===== config.mk =====
export PLATFORM = ihp-sg13g2
export DESIGN_NAME = library_load_flat
export DESIGN_NICKNAME = d
export VERILOG_FILES = /design/src/rtl/library_load_if.sv /design/src/rtl/library_load.sv /design/src/flat_wrapper.sv
export SDC_FILE = /design/constraint.sdc
export NUM_CORES = 1
export LEC_CHECK = 0
export ABC_AREA = 0
export BUFFER_PORTS_ARGS = -buffer_cell sg13g2_buf_2
export CORE_MARGIN = 20
export CORE_UTILIZATION = 30
export DETAILED_ROUTE_END_ITERATION = 8
export GPL_TIMING_DRIVEN = 0
export PLACE_DENSITY = 0.46
export SLEW_MARGIN = 5
export SYNTH_ARGS = -nofsm -noshare
export SYNTH_HDL_FRONTEND = slang
export SYNTH_SLANG_ARGS = --single-unit

===== constraint.sdc =====
create_clock -name i_clk -period 1.6 [get_ports i_clk]
set_input_delay 0.32 -clock i_clk [delete_from_list [all_inputs] [get_ports i_clk]]
set_output_delay 0.32 -clock i_clk [all_outputs]
set_load 0.01 [all_outputs]

===== src/rtl/library_load_if.sv =====
// Request, memory-read and point-stream signals of library_load.
// slave: the loader. master: the controller/memory/consumer side.
interface library_load_if;
    logic        i_start;
    logic [4:0]  i_slot;
    logic [10:0] i_len;
    logic        o_rd;
    logic [19:0] o_addr;
    logic [9:0]  i_rdata;
    logic [4:0]  o_x;
    logic [4:0]  o_y;
    logic        o_valid;
    logic        i_ready;
    logic        o_busy;
    logic        o_done;
    logic        o_err;

    modport slave (
        input  i_start, i_slot, i_len, i_rdata, i_ready,
        output o_rd, o_addr, o_x, o_y, o_valid, o_busy, o_done, o_err
    );

    modport master (
        output i_start, i_slot, i_len, i_rdata, i_ready,
        input  o_rd, o_addr, o_x, o_y, o_valid, o_busy, o_done, o_err
    );
endinterface


===== src/rtl/library_load.sv =====
// Reads back one slot of points from a fixed-latency memory and streams
// them out in index order through a small credit-protected FIFO.
// Ports: i_clk, i_rst (sync, active-high); bus (library_load_if.slave):
//   i_start/i_slot/i_len request, o_rd/o_addr/i_rdata memory read,
//   o_x/o_y/o_valid/i_ready point stream, o_busy/o_done/o_err status.
// Option LIBRARY_LOAD_ABORT_EN adds i_abort (stop, flush, wait RD_LAT).
module library_load #(
    parameter int RD_LAT     = 2,
    parameter int FIFO_DEPTH = 4
) (
    input  logic          i_clk,
    input  logic          i_rst,
`ifdef LIBRARY_LOAD_ABORT_EN
    input  logic          i_abort,
`endif
    library_load_if.slave bus
);
    localparam int AW = $clog2(FIFO_DEPTH);
    localparam int CW = AW + 1;
    localparam logic [4:0]  MAX_SLOT  = 5'd25;
    localparam logic [19:0] IDLE_ADDR = 20'h06C00;
    localparam logic [CW:0] DEPTH_W   = (CW + 1)'(FIFO_DEPTH);

`ifdef LIBRARY_LOAD_ABORT_EN
    typedef enum logic [1:0] {IDLE, READ, DRAIN, FLUSH} state_t;
`else
    typedef enum logic [1:0] {IDLE, READ, DRAIN} state_t;
`endif

    state_t state_q;
    state_t state_d;

    logic [4:0]        slot_q;
    logic [10:0]       len_q;
    logic [10:0]       idx_q;
    logic [RD_LAT-1:0] pipe;
    logic [9:0]        mem [FIFO_DEPTH];
    logic [AW-1:0]     wptr;
    logic [AW-1:0]     rptr;
    logic [CW-1:0]     count;
    logic [CW-1:0]     inflight;
    logic [CW:0]       used;
    logic [9:0]        head;
    logic              done_q;
    logic              err_q;
    logic              abort;
    logic              start;
    logic              start_ok;
    logic              rd;
    logic              ret;
    logic              push;
    logic              pop;
    logic              last_idx;
    logic              last_pop;

    // Reads in flight: one bit per outstanding cycle of memory latency.
    always_comb begin
        inflight = '0;
        for (int i = 0; i < RD_LAT; i++) begin
            inflight = inflight + CW'(pipe[i]);
        end
    end

`ifdef LIBRARY_LOAD_ABORT_EN
    assign abort = i_abort && (state_q == READ || state_q == DRAIN);
`else
    assign abort = 1'b0;
`endif

    assign start    = bus.i_start && (state_q == IDLE);
    assign start_ok = start && (bus.i_slot <= MAX_SLOT) && (bus.i_len != 11'd0);
    // Credit rule: never issue more reads than the FIFO can absorb.
    assign used     = {1'b0, inflight} + {1'b0, count};
    assign rd       = (state_q == READ) && !abort && (used < DEPTH_W);
    assign last_idx = (idx_q == len_q - 11'd1);
    assign ret      = pipe[RD_LAT-1];
    assign push     = ret && !abort;
    assign pop      = (count != '0) && bus.i_ready;
    assign head     = mem[rptr];
    // Last point leaves when nothing else is buffered or still returning.
    assign last_pop = (state_q == DRAIN) && pop && !abort
                   && (count == CW'(1)) && (inflight == '0);

    always_ff @(posedge i_clk) begin
        if (i_rst) begin
            state_q <= IDLE;
        end else begin
            state_q <= state_d;
        end
    end

`ifdef LIBRARY_LOAD_ABORT_EN
    logic [1:0] flush_cnt;

    always_ff @(posedge i_clk) begin
        if (i_rst || abort) begin
            flush_cnt <= 2'd0;
        end else if (state_q == FLUSH) begin
            flush_cnt <= flush_cnt + 2'd1;
        end
    end
`endif

    always_comb begin
        state_d = state_q;
        unique case (state_q)
            IDLE: begin
                if (start_ok) state_d = READ;
            end
            READ: begin
                if (rd && last_idx) state_d = DRAIN;
`ifdef LIBRARY_LOAD_ABORT_EN
                if (abort) state_d = FLUSH;
`endif
            end
            DRAIN: begin
                if (last_pop) state_d = IDLE;
`ifdef LIBRARY_LOAD_ABORT_EN
                if (abort) state_d = FLUSH;
`endif
            end
`ifdef LIBRARY_LOAD_ABORT_EN
            FLUSH: begin
                if (flush_cnt == 2'(RD_LAT - 1)) state_d = IDLE;
            end
`endif
            default: state_d = IDLE;
        endcase
    end

    always_ff @(posedge i_clk) begin
        if (i_rst) begin
            slot_q <= '0;
            len_q  <= '0;
            idx_q  <= '0;
            pipe   <= '0;
            wptr   <= '0;
            rptr   <= '0;
            count  <= '0;
            done_q <= 1'b0;
            err_q  <= 1'b0;
        end else begin
            done_q <= 1'b0;
            err_q  <= 1'b0;
            if (start) begin
                if (bus.i_slot > MAX_SLOT) begin
                    err_q <= 1'b1;
                end else if (bus.i_len == 11'd0) begin
                    done_q <= 1'b1;
                end else begin
                    slot_q <= bus.i_slot;
                    len_q  <= bus.i_len;
                    idx_q  <= '0;
                end
            end
            if (rd) idx_q <= idx_q + 11'd1;
            // Abort forgets every outstanding read so late data is dropped.
            if (abort) begin
                pipe <= '0;
            end else begin
                pipe[0] <= rd;
                for (int i = 1; i < RD_LAT; i++) begin
                    pipe[i] <= pipe[i-1];
                end
            end
            if (abort) begin
                wptr  <= '0;
                rptr  <= '0;
                count <= '0;
            end else begin
                if (push) wptr <= wptr + AW'(1);
                if (pop)  rptr <= rptr + AW'(1);
                count <= count + CW'(push) - CW'(pop);
            end
        end
    end

    always_ff @(posedge i_clk) begin
        if (push) mem[wptr] <= bus.i_rdata;
    end

    assign bus.o_rd    = rd;
    assign bus.o_addr  = rd ? {4'b0, slot_q, idx_q} : IDLE_ADDR;
    assign bus.o_valid = (count != '0);
    assign bus.o_x     = bus.o_valid ? head[9:5] : 5'd0;
    assign bus.o_y     = bus.o_valid ? head[4:0] : 5'd0;
    assign bus.o_busy  = (state_q != IDLE);
    assign bus.o_done  = done_q || last_pop;
    assign bus.o_err   = err_q;
endmodule


===== src/flat_wrapper.sv =====
// flat-port wrapper written by rule: the top's interface ports become plain ports
module library_load_flat 
#(
    parameter int RD_LAT     = 2,
    parameter int FIFO_DEPTH = 4
)
  (i_clk, i_rst, bus_i_start, bus_i_slot, bus_i_len, bus_i_rdata, bus_i_ready, bus_o_rd, bus_o_addr, bus_o_x, bus_o_y, bus_o_valid, bus_o_busy, bus_o_done, bus_o_err);
  library_load_if bus_i ();
  input  logic i_clk;
  input  logic i_rst;
  input wire logic [$bits(bus_i.i_start)-1:0] bus_i_start;
  input wire logic [$bits(bus_i.i_slot)-1:0] bus_i_slot;
  input wire logic [$bits(bus_i.i_len)-1:0] bus_i_len;
  input wire logic [$bits(bus_i.i_rdata)-1:0] bus_i_rdata;
  input wire logic [$bits(bus_i.i_ready)-1:0] bus_i_ready;
  output wire logic [$bits(bus_i.o_rd)-1:0] bus_o_rd;
  output wire logic [$bits(bus_i.o_addr)-1:0] bus_o_addr;
  output wire logic [$bits(bus_i.o_x)-1:0] bus_o_x;
  output wire logic [$bits(bus_i.o_y)-1:0] bus_o_y;
  output wire logic [$bits(bus_i.o_valid)-1:0] bus_o_valid;
  output wire logic [$bits(bus_i.o_busy)-1:0] bus_o_busy;
  output wire logic [$bits(bus_i.o_done)-1:0] bus_o_done;
  output wire logic [$bits(bus_i.o_err)-1:0] bus_o_err;
  assign bus_i.i_start = bus_i_start;
  assign bus_i.i_slot = bus_i_slot;
  assign bus_i.i_len = bus_i_len;
  assign bus_i.i_rdata = bus_i_rdata;
  assign bus_i.i_ready = bus_i_ready;
  assign bus_o_rd = bus_i.o_rd;
  assign bus_o_addr = bus_i.o_addr;
  assign bus_o_x = bus_i.o_x;
  assign bus_o_y = bus_i.o_y;
  assign bus_o_valid = bus_i.o_valid;
  assign bus_o_busy = bus_i.o_busy;
  assign bus_o_done = bus_i.o_done;
  assign bus_o_err = bus_i.o_err;
  library_load #(.RD_LAT(RD_LAT), .FIFO_DEPTH(FIFO_DEPTH)) u_core (.i_clk(i_clk), .i_rst(i_rst), .bus(bus_i));
endmodule

===== ihp-sg13g2_excerpts/config.mk =====
# From ihp-sg13g2/config.mk (excerpt)
# A value set with ?= is a default, which the design's own settings replace.
export DONT_USE_CELLS += \
sg13g2_lgcp_1 \
sg13g2_sighold \
sg13g2_slgcp_1 \
sg13g2_dfrbp_2
export CORE_MARGIN ?= 17.5
export PLACE_DENSITY ?= 0.65
export MIN_ROUTING_LAYER    ?= Metal2
export MAX_ROUTING_LAYER    ?= Metal5

===== ihp-sg13g2_excerpts/tech.lef =====
# From ihp-sg13g2/lef/sg13g2_tech.lef (excerpt)
LAYER Metal2
  TYPE ROUTING ;
  DIRECTION VERTICAL ;
  PITCH 0.48 ;
  WIDTH 0.20 ;
END Metal2
LAYER Metal3
  TYPE ROUTING ;
  DIRECTION HORIZONTAL ;
  PITCH 0.42 ;
  WIDTH 0.20 ;
END Metal3
LAYER Metal4
  TYPE ROUTING ;
  DIRECTION VERTICAL ;
  PITCH 0.48 ;
  WIDTH 0.20 ;
END Metal4
LAYER Metal5
  TYPE ROUTING ;
  DIRECTION HORIZONTAL ;
  PITCH 0.42 ;
  WIDTH 0.20 ;
END Metal5
# From ihp-sg13g2/lef/sg13g2_stdcell.lef (excerpt)
SITE CoreSite
  CLASS CORE ;
  SIZE 0.48 BY 3.78 ;
END CoreSite

===== ihp-sg13g2_excerpts/setRC.tcl =====
# From ihp-sg13g2/setRC.tcl (excerpt)
# Resistance in kohm and capacitance in pF, per um of wire. Final timing uses extracted values instead.
set_layer_rc -layer Metal2 -resistance 2.53519E-03 -capacitance 1.69121E-04
set_layer_rc -layer Metal3 -resistance 1.54329E-03 -capacitance 1.82832E-04
set_layer_rc -layer Metal4 -resistance 6.31424E-04 -capacitance 1.66454E-04
set_layer_rc -layer Metal5 -resistance 6.84051E-04 -capacitance 8.57431E-05
set_wire_rc -signal -resistance 2.07259E-03 -capacitance 1.73072E-04
set_wire_rc -clock -resistance 2.48603E-03 -capacitance 1.44812E-04

===== ihp-sg13g2_excerpts/cells.lib =====
/* An excerpt, not the whole library; the values are those that the flow read. It holds, for a
   selection of cell families, the type with the most total area after synthesis of the first run.
   Some cells of the worst setup path after synthesis of the first run are included. Delay tables
   are given for some arcs of that path. The other tables are samples, cut to their first index
   points. Everything else is left out. */
/* ihp-sg13g2/lib/sg13g2_stdcell_typ_1p20V_25C.lib */
library (sg13g2_stdcell_typ_1p20V_25C) {
  delay_model : table_lookup;
  capacitive_load_unit (1,pf);
  leakage_power_unit : "1pW";
  time_unit : "1ns";
  voltage_unit : "1V";
  nom_temperature : 25;
  nom_voltage : 1.2;
  operating_conditions (sg13g2_stdcell_typ_1p20V_25C) {
    process : 1;
    temperature : 25;
    voltage : 1.2;
  }
  lu_table_template (TIMING_DELAY_7x7ds1) {
    variable_1 : input_net_transition;
    variable_2 : total_output_net_capacitance;
  }
  power_lut_template (passive_POWER_7x1ds1) {
    variable_1 : input_transition_time;
  }
  cell (sg13g2_dfrbpq_1) {
    area : 48.9888;
    cell_leakage_power : 510.516;
    pin (Q) {
      direction : "output";
      function : "IQ";
      max_capacitance : 0.3;
    }
    pin (CLK) {
      direction : "input";
      capacitance : 0.00276968;
      internal_power () {
        rise_power (passive_POWER_7x1ds1) {
          index_1 ("0.0186, 0.0966, 0.174");
          values ( \
            "0.0110468, 0.0106605, 0.0106869" \
          );
        }
      }
    }
    pin (D) {
      direction : "input";
      capacitance : 0.00141962;
    }
    pin (RESET_B) {
      direction : "input";
      capacitance : 0.00508666;
    }
    ff (IQ,IQN) {
      clear : "RESET_B'";
      clocked_on : "CLK";
      next_state : "D";
    }
  }
  cell (sg13g2_mux2_1) {
    area : 18.144;
    cell_leakage_power : 246.339;
    pin (X) {
      direction : "output";
      function : "(!S*A0)+(S*A1)";
      max_capacitance : 0.3;
    }
    pin (A0) {
      direction : "input";
      capacitance : 0.00278055;
    }
    pin (A1) {
      direction : "input";
      capacitance : 0.00288461;
    }
    pin (S) {
      direction : "input";
      capacitance : 0.00505031;
    }
  }
  cell (sg13g2_nor2b_1) {
    area : 9.072;
    cell_leakage_power : 130.258;
    pin (Y) {
      direction : "output";
      function : "!(A+!B_N)";
      max_capacitance : 0.3;
    }
    pin (A) {
      direction : "input";
      capacitance : 0.00292348;
    }
    pin (B_N) {
      direction : "input";
      capacitance : 0.00226593;
    }
  }
  cell (sg13g2_o21ai_1) {
    area : 9.072;
    pin (Y) {
      direction : "output";
      function : "!((A1+A2)*B1)";
      max_capacitance : 0.3;
      timing () {
        related_pin : "A1";
        timing_sense : negative_unate;
        timing_type : combinational;
        cell_rise (TIMING_DELAY_7x7ds1) {
          index_1 ("0.0186, 0.0966, 0.174, 0.3294, 0.6408, 1.263, 2.5074");
          index_2 ("0.001, 0.0234, 0.039, 0.0648, 0.108, 0.18, 0.3");
          values ( \
            "0.0668415, 0.223627, 0.330984, 0.508018, 0.804765, 1.29807, 2.12143", \
            "0.0953483, 0.256032, 0.363672, 0.540956, 0.837477, 1.33134, 2.15476", \
            "0.113884, 0.283765, 0.391799, 0.569293, 0.86581, 1.36012, 2.18272", \
            "0.14018, 0.334521, 0.447091, 0.626565, 0.923634, 1.41808, 2.24234", \
            "0.177062, 0.419033, 0.545726, 0.737104, 1.04045, 1.5361, 2.35958", \
            "0.230108, 0.545586, 0.69841, 0.92049, 1.25197, 1.76604, 2.59242", \
            "0.311662, 0.729801, 0.929623, 1.20332, 1.59581, 2.17108, 3.04503" \
          );
        }
      }
    }
    pin (A1) {
      direction : "input";
      capacitance : 0.00337155;
    }
    pin (A2) {
      direction : "input";
      capacitance : 0.0033406;
    }
    pin (B1) {
      direction : "input";
      capacitance : 0.00320963;
    }
  }
  cell (sg13g2_or3_1) {
    area : 12.7008;
    pin (X) {
      direction : "output";
      function : "(A+B+C)";
      max_capacitance : 0.3;
      timing () {
        related_pin : "B";
        timing_sense : positive_unate;
        timing_type : combinational;
        cell_fall (TIMING_DELAY_7x7ds1) {
          index_1 ("0.0186, 0.0966, 0.174, 0.3294, 0.6408, 1.263, 2.5074");
          index_2 ("0.001, 0.0234, 0.039, 0.0648, 0.108, 0.18, 0.3");
          values ( \
            "0.128107, 0.203094, 0.240933, 0.300179, 0.396809, 0.556906, 0.823261", \
            "0.156272, 0.231527, 0.269774, 0.328907, 0.425563, 0.585704, 0.852069", \
            "0.177169, 0.254006, 0.292505, 0.351961, 0.448708, 0.608977, 0.87564", \
            "0.209146, 0.28931, 0.328312, 0.388304, 0.485781, 0.645965, 0.91237", \
            "0.253286, 0.340232, 0.380473, 0.440705, 0.538595, 0.699444, 0.966367", \
            "0.31122, 0.411361, 0.453286, 0.516435, 0.613602, 0.774322, 1.04102", \
            "0.38955, 0.50993, 0.557556, 0.623937, 0.725409, 0.886033, 1.15326" \
          );
        }
      }
    }
    pin (A) {
      direction : "input";
      capacitance : 0.00259423;
    }
    pin (B) {
      direction : "input";
      capacitance : 0.00252763;
    }
    pin (C) {
      direction : "input";
      capacitance : 0.00240308;
    }
  }
  cell (sg13g2_xnor2_1) {
    area : 14.5152;
    cell_leakage_power : 194.767;
    pin (Y) {
      direction : "output";
      function : "!(A^B)";
      max_capacitance : 0.3;
    }
    pin (A) {
      direction : "input";
      capacitance : 0.00562179;
    }
    pin (B) {
      direction : "input";
      capacitance : 0.00508831;
    }
  }
}

; ---- Yosys cells after proc, flatten, opt, wreduce, memory -nomap -nowiden
; Memories as Yosys holds them, arrays and structs flattened. A register that Yosys moved wholly into a read port is not among the register bits.
; Index checks and enable logic that the tools add are counted.
[op_classes]
add_sub_neg = 8
order_cmp = 3
eq_ne = 9
n_mux = 17
bitwise_logic = 3
reduce_logical = 22
[ops]
columns = operator, n
row1 = 11-bit two-way mux, 4
row2 = 16-bit two-way mux, 1
row3 = "11-bit by 1-bit adder with 11-bit output, second input constant", 1
row4 = 11-bit equality test, 1
row5 = 11-bit zero test, 1
row6 = 11-bit nonzero test, 1
row7 = "11-bit by 1-bit subtractor with 11-bit output, second input constant", 1
row8 = 2-bit two-way mux, 5
row9 = 5-bit two-way mux, 2
row10 = 1-bit logical AND, 9
row11 = 3-bit AND reduction, 3
row12 = "2-bit by 1-bit != test with 1-bit output, second input constant", 4
row13 = 2-bit one-hot mux with 3 select lines, 1
row14 = "5-bit > comparator, second input constant", 1
row15 = "5-bit <= comparator, second input constant", 1
row16 = "2-bit by 1-bit adder with 2-bit output, second input constant", 2
row17 = 3-bit by 3-bit adder with 4-bit output, 1
row18 = "4-bit by 3-bit less-than comparator with 1-bit output, second input constant", 1
row19 = 1-bit two-way mux, 4
row20 = 2-bit nonzero test, 2
row21 = 3-bit by 1-bit adder with 3-bit output, 1
row22 = "3-bit by 1-bit equality test with 1-bit output, second input constant", 1
row23 = 3-bit zero test, 1
row24 = 1-bit inverter, 3
row25 = 10 further kinds, 10
[word_totals]
regBits = 40
mem_bits_rw = 40
inputBits = 30
output_inout_bits = 35
elab_cells = 73
n_memories = 1
[mem_list]
columns = name, depth, word_bits, rd, rd_ports_with_merged_regs, write_ports, line
row1 = u_core.mem, 4, 10, 1, 1, 1, library_load.sv:37  ; logic [9:0] mem [FIFO_DEPTH];

; ---- Logic depth before layout (Yosys ltp)
; Gate-level depths: netlist of the first run.
[logic_depth]
ltp_word = 7
mapped_depth = 9
ltp_nobuf = 7

; ---- Worst setup path before layout of the first run
; Ideal clock, no wire load.
[synth_timing]
kind = reg-to-output
from = reg u_core.count[0]
to = out bus_o_addr[12]
t_arrival_ps = 972
t_required_ps = 1280
setup_slack_ps = 308
stages_incl_launch_ff = 10
path_buffers = 4
path_cell_list = dfrbpq_1 buf_4 o21ai_1 a21oi_1 or3_1 buf_4 inv_4 buf_4 buf_4 and2_1
[synth_via]
elab_chain_cells = 4
[synth_rtl]
columns = element, line
row1 = from (decl), library_load.sv:40  ; logic [CW-1:0] count;
row2 = from (signal assigned), library_load.sv:173  ; count <= count + CW'(push) - CW'(pop);
row3 = 3-bit by 3-bit adder with 4-bit output, library_load.sv:73  ; assign used = {1'b0, inflight} + {1'b0, count};
row4 = 4-bit by 3-bit less-than comparator with 1-bit output, library_load.sv:74  ; assign rd = (state_q == READ) && !abort && (used < DEPTH_W);
row5 = 1-bit logical AND, library_load.sv:74
row6 = net bus_o_rd, flat_wrapper.sv:16  ; output wire logic [$bits(bus_i.o_rd)-1:0] bus_o_rd;
row7 = 16-bit two-way mux, library_load.sv:183  ; assign bus.o_addr = rd ? {4'b0, slot_q, idx_q} : IDLE_ADDR;
row8 = to (decl), flat_wrapper.sv:17  ; output wire logic [$bits(bus_i.o_addr)-1:0] bus_o_addr;
; The timed path passes the listed nets, and every way through them passes these cells.

; ---- Worst setup path after layout of the first run
[layout_timing]
from = reg u_core.count[0]
to = out bus_o_addr[4]
[layout_via]
elab_chain_cells = 4
[layout_rtl]
columns = element, line
row1 = 3-bit by 3-bit adder with 4-bit output, library_load.sv:73
row2 = 4-bit by 3-bit less-than comparator with 1-bit output, library_load.sv:74
row3 = 1-bit logical AND, library_load.sv:74
row4 = 16-bit two-way mux, library_load.sv:183
; No other way between the ends.

; ---- Use of the excerpt's cells after synthesis of the first run
[synth_cells_by_type]
columns = lib_cell, n, area_um2
row1 = dfrbpq_1, 82, 4017.1
row2 = mux2_1, 61, 1106.8
row3 = nor2b_1, 36, 326.6
row4 = xnor2_1, 11, 159.7
row5 = o21ai_1, 14, 127.0
row6 = or3_1, 4, 50.8
row7 = types not in the excerpt (27), 181, 2017.5
row8 = all cells, 389, 7805.5

; ---- Cell delays on the worst setup path before layout of the first run
; Ideal clock, no wire load.
[synth_launch]
kind = reg-to-output
launch_clk_at_ns = 0.0000
[synth_arcs]
columns = lib_cell, arc, edge_in_out, input_transition_ns, load_cap_pF, cell_delay_ns
row1 = dfrbpq_1, CLK to Q, rise to fall, 0.0000, 0.0036, 0.1515
row2 = buf_4, A to X, fall to fall, 0.0218, 0.0214, 0.0781
row3 = o21ai_1, A1 to Y, fall to rise, 0.0313, 0.0030, 0.0854
row4 = a21oi_1, A1 to Y, rise to fall, 0.0698, 0.0025, 0.0655
row5 = or3_1, B to X, fall to fall, 0.0445, 0.0036, 0.1460
row6 = buf_4, A to X, fall to fall, 0.0361, 0.0171, 0.0820
row7 = inv_4, A to Y, fall to rise, 0.0287, 0.0225, 0.0351
row8 = buf_4, A to X, rise to rise, 0.0321, 0.0298, 0.1017
row9 = buf_4, A to X, rise to rise, 0.0469, 0.0355, 0.1143
row10 = and2_1, B to X, rise to rise, 0.0527, 0.0100, 0.1122
[synth_path_end]
t_arrival_ns = 0.9719
t_required_ns = 1.2800
setup_slack_ns = 0.3081

==> impl_results.md, run 1 <==
- Status: finished, violations left
- Violated checks: max-fanout violations, negative setup slack
- Cell row count: 41
- Hold Crit Start: bus_i_start
- Slowest CP cell: dfrbpq_2
- Fin util: 0.414
- Syn Area/Cell: 20.1 µm²
- Number of diodes: 0
- Critical path startpoint category: flop
- Die Width: 201 µm
- Layout cell share with drive strength beyond 1: 0.199
- Max-fanout violation count: 1
- Hold path endpoint: u_core.bus.o_err
- Cell Area, Synth: 7810 µm²
- Crit. End Element: output pin
- Area contributors post-synth: dfrbpq_1 51%, mux2_1 14%, mux4_1 4.9%, nor2b_1 4.2%, nor2_1 2.2%
- Crit path kind: reg -> out
- WL Metal2: 7870 µm
- CP top delay family: buffers and inverters
- Hold_buf cts: 0
- Worst hold slack: 0.211 ns
- Port Buf Inserts: 59
- LEAKAGE: 0.984 µW
- Largest net degree at the start of global routing: 17
- H-tree levels: 4
- CTS tree: done
- Design area: 10,300 µm²
- DP HPWL: 11,600 µm
- First-pass GRT wire length: 23,500 µm
- Drt wl/cell: 25.4 µm
- Power per Cell Area: 576 nW/µm²
- P&R area growth vs syn: 32.1%
- Combinational family with the most area after synthesis: multiplexers
- Slew Limit Fails: 0
- Vias/cell: 5.20
- # IOs: 65
- Max stage delay on crit path: 0.20 ns
- Most common cell on crit path: buf_8
- Total congestion overflow: 0
- Setup ws final: -0.0411 ns
- Max FO, Critical Path: 5
- CTS Buf Count: 17
- Worst slew pin tran: 0.297 ns
- First DRT Iteration DRCs: 118
- Max_slew headroom: 0.882
- Core area: 24,900 µm²
- Fillers: 1,508
- Mapped Cells: 389
- Main synth FF type: dfrbpq_1
- Simple-Gate Fraction of Synth Area: 0.168
- Clk buf depth: 2
- Nets@finish: 611
- WL Metal4: 66 µm
- Setup Skew: 0.00439 ns
- FF-to-FF End: u_core.idx_q[5]
- CP required: 1.28 ns
- Most frequent cell after synthesis: dfrbpq_1
- Post-Route WL: 15,100 µm
- Max-cap viol count: 0
- Top cells by count, synth: 82 x dfrbpq_1, 61 x mux2_1, 36 x nor2b_1
- Final ANT Viol Nets: 0
- Worst Path Buf+Inv: 5
- Starting Density: 0.313
- DRC: 0
- Sum Neg Setup Slack: -0.340 ns
- Worst VDD drop: 0.00469 V
- Ys Warns: 1
- Compound-Gate Fraction of Synth Area: 0.0402
- R2R depth: 9
- Clk Latency, worst-skew pair: 0.30 ns
- CTS Sinks: 82
- Die area: 40,500 µm²
- Reg2Reg Setup Slack: 0.19 ns
- Crit path DAT: 1.32 ns
- Count of cell types in the netlist: 33
- Metal3 WL: 7120 µm
- All-Layer GR Usage: 0.0531
- Vias in the first global route: 3,484
- Fin crit share: 1.03
- Reg clk slew, reported paths: 0.03 ns
- Leading area contributor after synthesis: dfrbpq_1
- R2R Path Start: u_core.state_q[0]
- CTS root buf: buf_8
- Worst-path cell chain: o21ai_1 -> a21oi_1 -> or3_1 -> buf_8 -> inv_8 -> buf_2 -> buf_16 -> and2_2 -> buf_8
- TritonRoute pass-1 iters: 4
- Hold crit path type: in -> reg
- N_taps: 0
- Placed Area: 9080 µm²
- Unrepaired setup endpoints after global routing: yes
- Initial antenna violation count: 0
- Routability cong.: 0.530
- # setup viols final: 14
- Min Clock Period, post-route: 1.64 ns
- Post-synthesis sequential area ratio: 0.515
- Routed via count: 3,085
- XOR/XNOR Fraction of Synth Area: 0.0316
- Fin. Hold Viols: 0
- Register bit total from synthesis: 82
- Fmax: 0.609 GHz
- Die Ht: 201 µm
- Hold depth: 3
- Post-synth top area share: 0.515
- Multiplexer share of the synthesized area: 0.191
power by group:
part           internal [µW]  switching [µW]
clock network           1520             700
logic                    420             246
registers               2990            65.4
total                   4930            1010
sequential cells by signal, indices dropped and copies added (netlist names), named ones only:
name	cells
u_core.bus.o_err	1
u_core.count	3
u_core.done_q	1
u_core.idx_q	11
u_core.len_q	11
u_core.mem	40
u_core.pipe	2
u_core.rptr	2
u_core.slot_q	5
u_core.state_q	2
u_core.wptr	2
cell usage in the layout, fill, tap and decap left out:
cell type / count
a21oi_1: 15
a221oi_1: 2
a22oi_1: 2
and2_1: 15
and2_2: 2
buf_1: 32
buf_16: 21
buf_2: 67
buf_4: 3
buf_8: 13
dfrbpq_1: 79
dfrbpq_2: 3
inv_1: 22
inv_2: 1
inv_8: 1
mux2_1: 61
mux4_1: 10
nand2_1: 19
nand2_2: 1
nand2b_1: 11
nand3_1: 4
nand3b_1: 6
nand4_1: 4
nor2_1: 23
nor2_2: 2
nor2b_1: 36
nor3_1: 8
nor3_2: 2
nor4_1: 5
nor4_2: 2
o21ai_1: 14
or3_1: 4
tiehi: 82
tielo: 4
xnor2_1: 11
xor2_1: 6
final cells by class:
cell class	count	area, µm²	area share
plain buffers	28	406	0.0394
clock buffers	17	749	0.0726
clock inverters	14	76.2	0.00739
inverters	10	68.9	0.00668
multi-input cells	265	3380	0.328
flip-flops and latches	82	4020	0.390
tie cells	86	624	0.0605
repair buffers	91	987	0.0957
worst register-to-register path, delay by kind of cell, from the launching register on:
kind | cells | stage delay (ns)
AO/OA/AOI/OAI | 2 | 0.19
AND/OR/NAND/NOR | 3 | 0.46
buffers and inverters | 4 | 0.47
flip-flops | 1 | 0.18
worst max-delay path by stage:
stage,startpoint,to,slack [ns],depth (start not counted)
after floorplan,u_core.count[0],bus_o_addr[12],0.31,9
after global placement,bus_i_len[1],u_core.idx_q[10],0.003,9
after detailed placement,bus_i_len[1],u_core.idx_q[2],-0.49,11
after CTS,u_core.pipe[1],bus_o_addr[7],-0.11,12
after global routing,u_core.count[0],bus_o_addr[12],-0.12,10
final,u_core.count[0],bus_o_addr[4],-0.04,9
what timing repair did:
item	CTS	global route
setup buffers	9	6
pin swaps	3	5
endpoints found under the setup margin	40	37
resized for setup	32	14
metrics by stage:
stage | setup slack [ns] | total power (µW) | instances
2_1_floorplan | 0.308 | 3510 | 473
3_3_place_gp | 0.00306 | 3650 | 532
3_5_place_dp | -0.487 | 3670 | 550
4_1_cts | -0.107 | 5990 | 588
5_1_grt | -0.124 | 6170 | 593
6_report | -0.0411 | 5940 | 593
kinds of logic after synthesis:
| family | Yosys count |
|---|---|
| XOR/XNOR | 17 |
| buffers and inverters | 40 |
| other | 2 |
| multiplexers | 71 |
| AO/OA/AOI/OAI | 33 |
| AND/OR/NAND/NOR | 144 |
| flip-flops | 82 |
routing by layer:
| layer | share of wire | global-route usage | up-vias |
|---|---|---|---|
| Metal5 | 0 | 0 | - |
| Metal4 | 0.0044 | 0 | 0 |
| Metal3 | 0.47 | 0.0919 | 18 |
| Metal2 | 0.52 | 0.123 | 1347 |
| Metal1 | - | - | 1720 |
(Power assumes the default switching activity.)
==> run 2: changes to the inputs <==
--- a/config.mk
+++ b/config.mk
@@ -11,7 +11,7 @@
 export CORE_UTILIZATION = 30
 export DETAILED_ROUTE_END_ITERATION = 8
 export GPL_TIMING_DRIVEN = 0
-export PLACE_DENSITY = 0.46
+export PLACE_DENSITY = 0.45
 export SLEW_MARGIN = 5
 export SYNTH_ARGS = -nofsm -noshare
 export SYNTH_HDL_FRONTEND = slang
==> impl_results.md, run 2 (synthesized netlist as in run 1, its figures left out) <==
- Placed Area: 9080 µm²
- Largest register FFs: 40
- Initial antenna violation count: 0
- CTS tree: done
- Dpl cells: 550
- Post-Route WL: 15,400 µm
- Min Clock Period, post-route: 1.65 ns
- Die area: 40,500 µm²
- R2R Path Start: u_core.state_q[0]
- # IOs: 65
- Vias/cell: 5.24
- H-tree levels: 4
- Fmax: 0.607 GHz
- Crit path kind: reg -> out
- Commonest non-fill, non-tap cell in the layout: tiehi
- First DRT Iteration DRCs: 153
- Port Buf Inserts: 59
- TritonRoute pass-1 iters: 4
- All-Layer GR Usage: 0.0541
- Max-fanout violation count: 1
- Power per Cell Area: 578 nW/µm²
- Hold_buf cts: 0
- Slew Limit Fails: 0
- LEAKAGE: 0.980 µW
- CTS Buf Count: 17
- Core area: 24,900 µm²
- Hold Crit Start: bus_i_start
- Most common cell on crit path: buf_16
- Worst slew pin tran: 0.313 ns
- Hold path endpoint: u_core.bus.o_err
- Worst VDD drop: 0.00619 V
- Most frequent cells in the layout: 82 x tiehi, 79 x dfrbpq_1, 65 x buf_2, 61 x mux2_1, 36 x nor2b_1
- R2R depth: 9
- Status: finished, violations left
- Unrepaired setup endpoints after global routing: yes
- CTS Sinks: 82
- Setup ws final: -0.0476 ns
- P&R area growth vs syn: 31.9%
- # setup viols final: 15
- FF-to-FF End: u_core.idx_q[5]
- Total congestion overflow: 0
- Number of diodes: 0
- Layout cell share with drive strength beyond 1: 0.193
- Design area: 10,300 µm²
- Die Ht: 201 µm
- Hold crit path type: in -> reg
- Fin. Hold Viols: 0
- Drt wl/cell: 26.1 µm
- Max FO, Critical Path: 8
- Routability cong.: 0.518
- First-pass GRT wire length: 23,800 µm
- Hold depth: 3
- Reg2Reg Setup Slack: 0.13 ns
- Crit path DAT: 1.33 ns
- Max_slew headroom: 0.875
- Nets@finish: 610
- Starting Density: 0.313
- Critical path startpoint category: flop
- Slowest CP cell: dfrbpq_2
- Fillers: 1,534
- Worst-path cell chain: buf_1 -> nand2_1 -> a21oi_1 -> or3_1 -> buf_8 -> inv_8 -> buf_16 -> buf_16 -> buf_16 -> and2_1 -> buf_2
- CP required: 1.28 ns
- Sum Neg Setup Slack: -0.288 ns
- Largest net degree at the start of global routing: 17
- Reg clk slew, reported paths: 0.03 ns
- Clk Latency, worst-skew pair: 0.30 ns
- PnR Total Power: 5950 µW
- Final instance count without filler cells: 592
- Largest registers: u_core.mem (40), u_core.idx_q (11), u_core.len_q (11)
- Max-cap viol count: 0
- Most flops, register: u_core.mem
- Vias in the first global route: 3,446
- DRC: 0
- Cell row count: 41
- Fin crit share: 1.03
- DP HPWL: 11,800 µm
- Violated checks: max-fanout violations, negative setup slack
- N_taps: 0
- Routed via count: 3,103
- CTS root buf: buf_8
- Max stage delay on crit path: 0.19 ns
- Die Width: 201 µm
- Crit. End Element: output pin
- Clk buf depth: 2
- Setup Skew: 0.00820 ns
- Final ANT Viol Nets: 0
[run 2: layer usage]
metal	vias to the layer above	GRT usage	part of all wire	wire length (µm)
Metal1	1715	-	-	-
Metal3	35	0.0893	0.45	6990
Metal2	1353	0.132	0.54	8320
Metal4	0	0	0.0082	126
Metal5	-	0	0	0
[run 2: critical path, delay by kind of cell (launching register included)]
kind	cells	cell delay, ns
AOI/OAI and AO/OA	1	0.06
buffers and inverters	7	0.48
DFF	1	0.19
and+or+nand+nor	3	0.31
[run 2: worst max-delay path by stage]
| stage | start | end | slack (ns) |
|---|---|---|---|
| after floorplan | u_core.count[0] | bus_o_addr[12] | 0.31 |
| after global placement | bus_i_len[1] | u_core.idx_q[10] | -0.005 |
| after detailed placement | bus_i_len[1] | u_core.idx_q[2] | -0.52 |
| after CTS | u_core.pipe[1] | bus_o_addr[6] | -0.14 |
| after global routing | u_core.count[0] | bus_o_addr[6] | -0.15 |
| final | u_core.pipe[0] | bus_o_addr[6] | -0.05 |
[run 2: area by class of cell]
type | instances | area (µm²) | share of cell area
Tie cell | 86 | 624 | 0.0606
Inverter | 10 | 67.1 | 0.00652
Clock buffer | 17 | 749 | 0.0728
Buffer | 28 | 415 | 0.0404
Sequential cell | 82 | 4020 | 0.391
Multi-Input combinational cell | 265 | 3380 | 0.328
Clock inverter | 14 | 76.2 | 0.00740
Timing Repair Buffer | 90 | 960 | 0.0932
[run 2: through the flow]
stage / utilization / hold slack, ns / setup slack (ns)
after floorplan: - / 0.279 / 0.308
after global placement: 0.359 / 0.309 / -0.00531
after detailed placement: 0.364 / 0.311 / -0.522
after CTS: 0.409 / 0.190 / -0.144
after global routing: 0.413 / 0.198 / -0.152
final: 0.413 / 0.210 / -0.0476
[run 2: where the power goes]
part,switching [µW],internal [µW]
clock,707,1520
combinational,252,419
sequential,63.3,2990
total,1020,4930
[run 2: repair_timing]
action                                  CTS  global route
resized for setup                        32            14
setup buffers                             8             7
endpoints found under the setup margin   40            39
hold endpoints to repair                  0             0
pin swaps                                 3             4
==> run 3: changes to the inputs <==
--- a/config.mk
+++ b/config.mk
@@ -12,6 +12,7 @@
 export DETAILED_ROUTE_END_ITERATION = 8
 export GPL_TIMING_DRIVEN = 0
 export PLACE_DENSITY = 0.45
+export SETUP_SLACK_MARGIN = 0.5
 export SLEW_MARGIN = 5
 export SYNTH_ARGS = -nofsm -noshare
 export SYNTH_HDL_FRONTEND = slang
==> impl_results.md, run 3 (synthesized netlist as in run 1, its figures left out) <==
- Die area: 40,500 µm²
- PnR Total Power: 6090 µW
- First-pass GRT wire length: 24,400 µm
- Routability cong.: 0.521
- Violated checks: max-fanout violations, negative setup slack
- CTS Buf Count: 17
- Vias in the first global route: 3,487
- Fin crit share: 1.10
- Status: finished, violations left
- Worst VDD drop: 0.00794 V
- Most frequent cells in the layout: 82 x tiehi, 81 x dfrbpq_1, 64 x buf_2, 61 x mux2_1, 39 x buf_1
- TritonRoute pass-1 iters: 4
- Max-fanout violation count: 1
- Layout cell share with drive strength beyond 1: 0.235
- Min Clock Period, post-route: 1.76 ns
- Routed via count: 3,248
- Crit path kind: reg -> out
- Fin. Hold Viols: 0
- Port Buf Inserts: 59
- Hold Crit Start: bus_i_start
- Nets@finish: 636
- Reg clk slew, reported paths: 0.03 ns
- LEAKAGE: 0.948 µW
- Cell row count: 41
- Die Width: 201 µm
- Final ANT Viol Nets: 0
- CTS root buf: buf_8
- Number of diodes: 0
- Clk Latency, worst-skew pair: 0.30 ns
- CP required: 1.28 ns
- Die Ht: 201 µm
- Initial antenna violation count: 0
- N_taps: 0
- Max-cap viol count: 0
- # setup viols final: 17
- Largest register FFs: 40
- Crit. End Element: output pin
- # IOs: 65
- P&R area growth vs syn: 42.2%
- Unrepaired setup endpoints after global routing: yes
- Commonest non-fill, non-tap cell in the layout: tiehi
- R2R Path Start: u_core.pipe[1]
- Vias/cell: 5.26
- Crit path DAT: 1.44 ns
- CTS tree: done
- Slew Limit Fails: 0
- Critical Path Source: u_core.pipe[1]
- H-tree levels: 4
- Starting Density: 0.313
- Largest registers: u_core.mem (40), u_core.idx_q (11), u_core.len_q (11)
- Worst hold slack: 0.213 ns
- Dpl cells: 550
- Fmax: 0.567 GHz
- Hold crit path type: in -> reg
- Clk buf depth: 2
- Total congestion overflow: 0
- Drt wl/cell: 26.3 µm
- Final instance count without filler cells: 618
- Max FO, Critical Path: 8
- Core area: 24,900 µm²
- Critical path startpoint category: flop
- CTS Sinks: 82
- First DRT Iteration DRCs: 142
- DRC: 0
- Power per Cell Area: 549 nW/µm²
- Post-Route WL: 16,300 µm
- Max_slew headroom: 0.895
- Worst slew pin tran: 0.264 ns
- Setup Skew: 0.00470 ns
- DP HPWL: 12,000 µm
- All-Layer GR Usage: 0.0556
- Largest net degree at the start of global routing: 17
- Most flops, register: u_core.mem
- Setup ws final: -0.163 ns
==> run 3: changes by cell type in the layout (fill, tap and decap cells not counted), moves of 2 or more <==
cell / previous run / this run
buf_8: 13 / 24
inv_2: 0 / 2
nor2b_2: 0 / 3
nor2_2: 2 / 6
nand2_2: 1 / 3
nor2_1: 23 / 19
dfrbpq_2: 3 / 1
inv_1: 23 / 21
buf_1: 34 / 39
dfrbpq_1: 79 / 81
nor2b_1: 36 / 33
nand2_1: 19 / 17
buf_16: 21 / 31
==> run 3: cell type report <==
cell class	count	area [µm²]
buffer	30	524
clock inverter	14	76.2
clock buffer	17	749
sequential	82	4020
inverter	10	70.8
multi-input combinational	265	3430
timing repair buffer	114	1610
fill	1499	13800
tie	86	624
==> run 3: where the power goes <==
part	total [µW]	internal, µW	switching, µW
clock network	2230	1520	709
logic	813	531	282
registers	3050	2990	62.7
==> run 3: path summary, 6_finish.rpt <==
check / cells after the start / slack, ns / endpoint
max reg2reg: 13 / 0.22 / u_core.idx_q[8]
min reg2reg: 1 / 0.32 / u_core.mem[1][1]
min: 3 / 0.21 / u_core.bus.o_err
max: 13 / -0.16 / bus_o_addr[7]
==> run 3: through the flow <==
stage | util | cell area (µm²) | TNS [ns] | setup WS [ns]
finish | 0.445 | 11100 | -2.14 | -0.163
global route | 0.445 | 11100 | -3.57 | -0.250
CTS | 0.433 | 10800 | -2.77 | -0.207
detailed placement | 0.369 | 9200 | -6.53 | -0.446
global placement | 0.364 | 9070 | 0 | 0.118
floorplan | - | 8530 | 0 | 0.394
==> run 3: critical path, stage by stage (launching register included) <==
cell and delay [ns]:
dfrbpq_1 0.17, buf_2 0.08, buf_8 0.07, o21ai_1 0.04, a21oi_1 0.07, or3_1 0.15, buf_8 0.09, inv_8 0.03
buf_16 0.06, buf_16 0.06, buf_16 0.06, buf_16 0.07, and2_1 0.10, buf_2 0.09
==> run 3: routing by layer <==
layer / global-route usage / up-vias / routed length, µm / share of wire
Metal1: - / 1772 / - / -
Metal2: 0.133 / 1460 / 8800 / 0.54
Metal3: 0.0932 / 16 / 7390 / 0.45
Metal4: 0 / 0 / 95 / 0.0058
Metal5: 0 / - / 0 / 0
==> run 3: timing repair <==
| action | 4_1_cts | 5_1_grt |
|---|---|---|
| setup buffers | 30 | 7 |
| pin swaps | 13 | 12 |
| endpoints found under the setup margin | 92 | 102 |
| endpoints found under the hold margin | 0 | 0 |
| resized for setup | 73 | 22 |
| hold buffers | 0 | 0 |
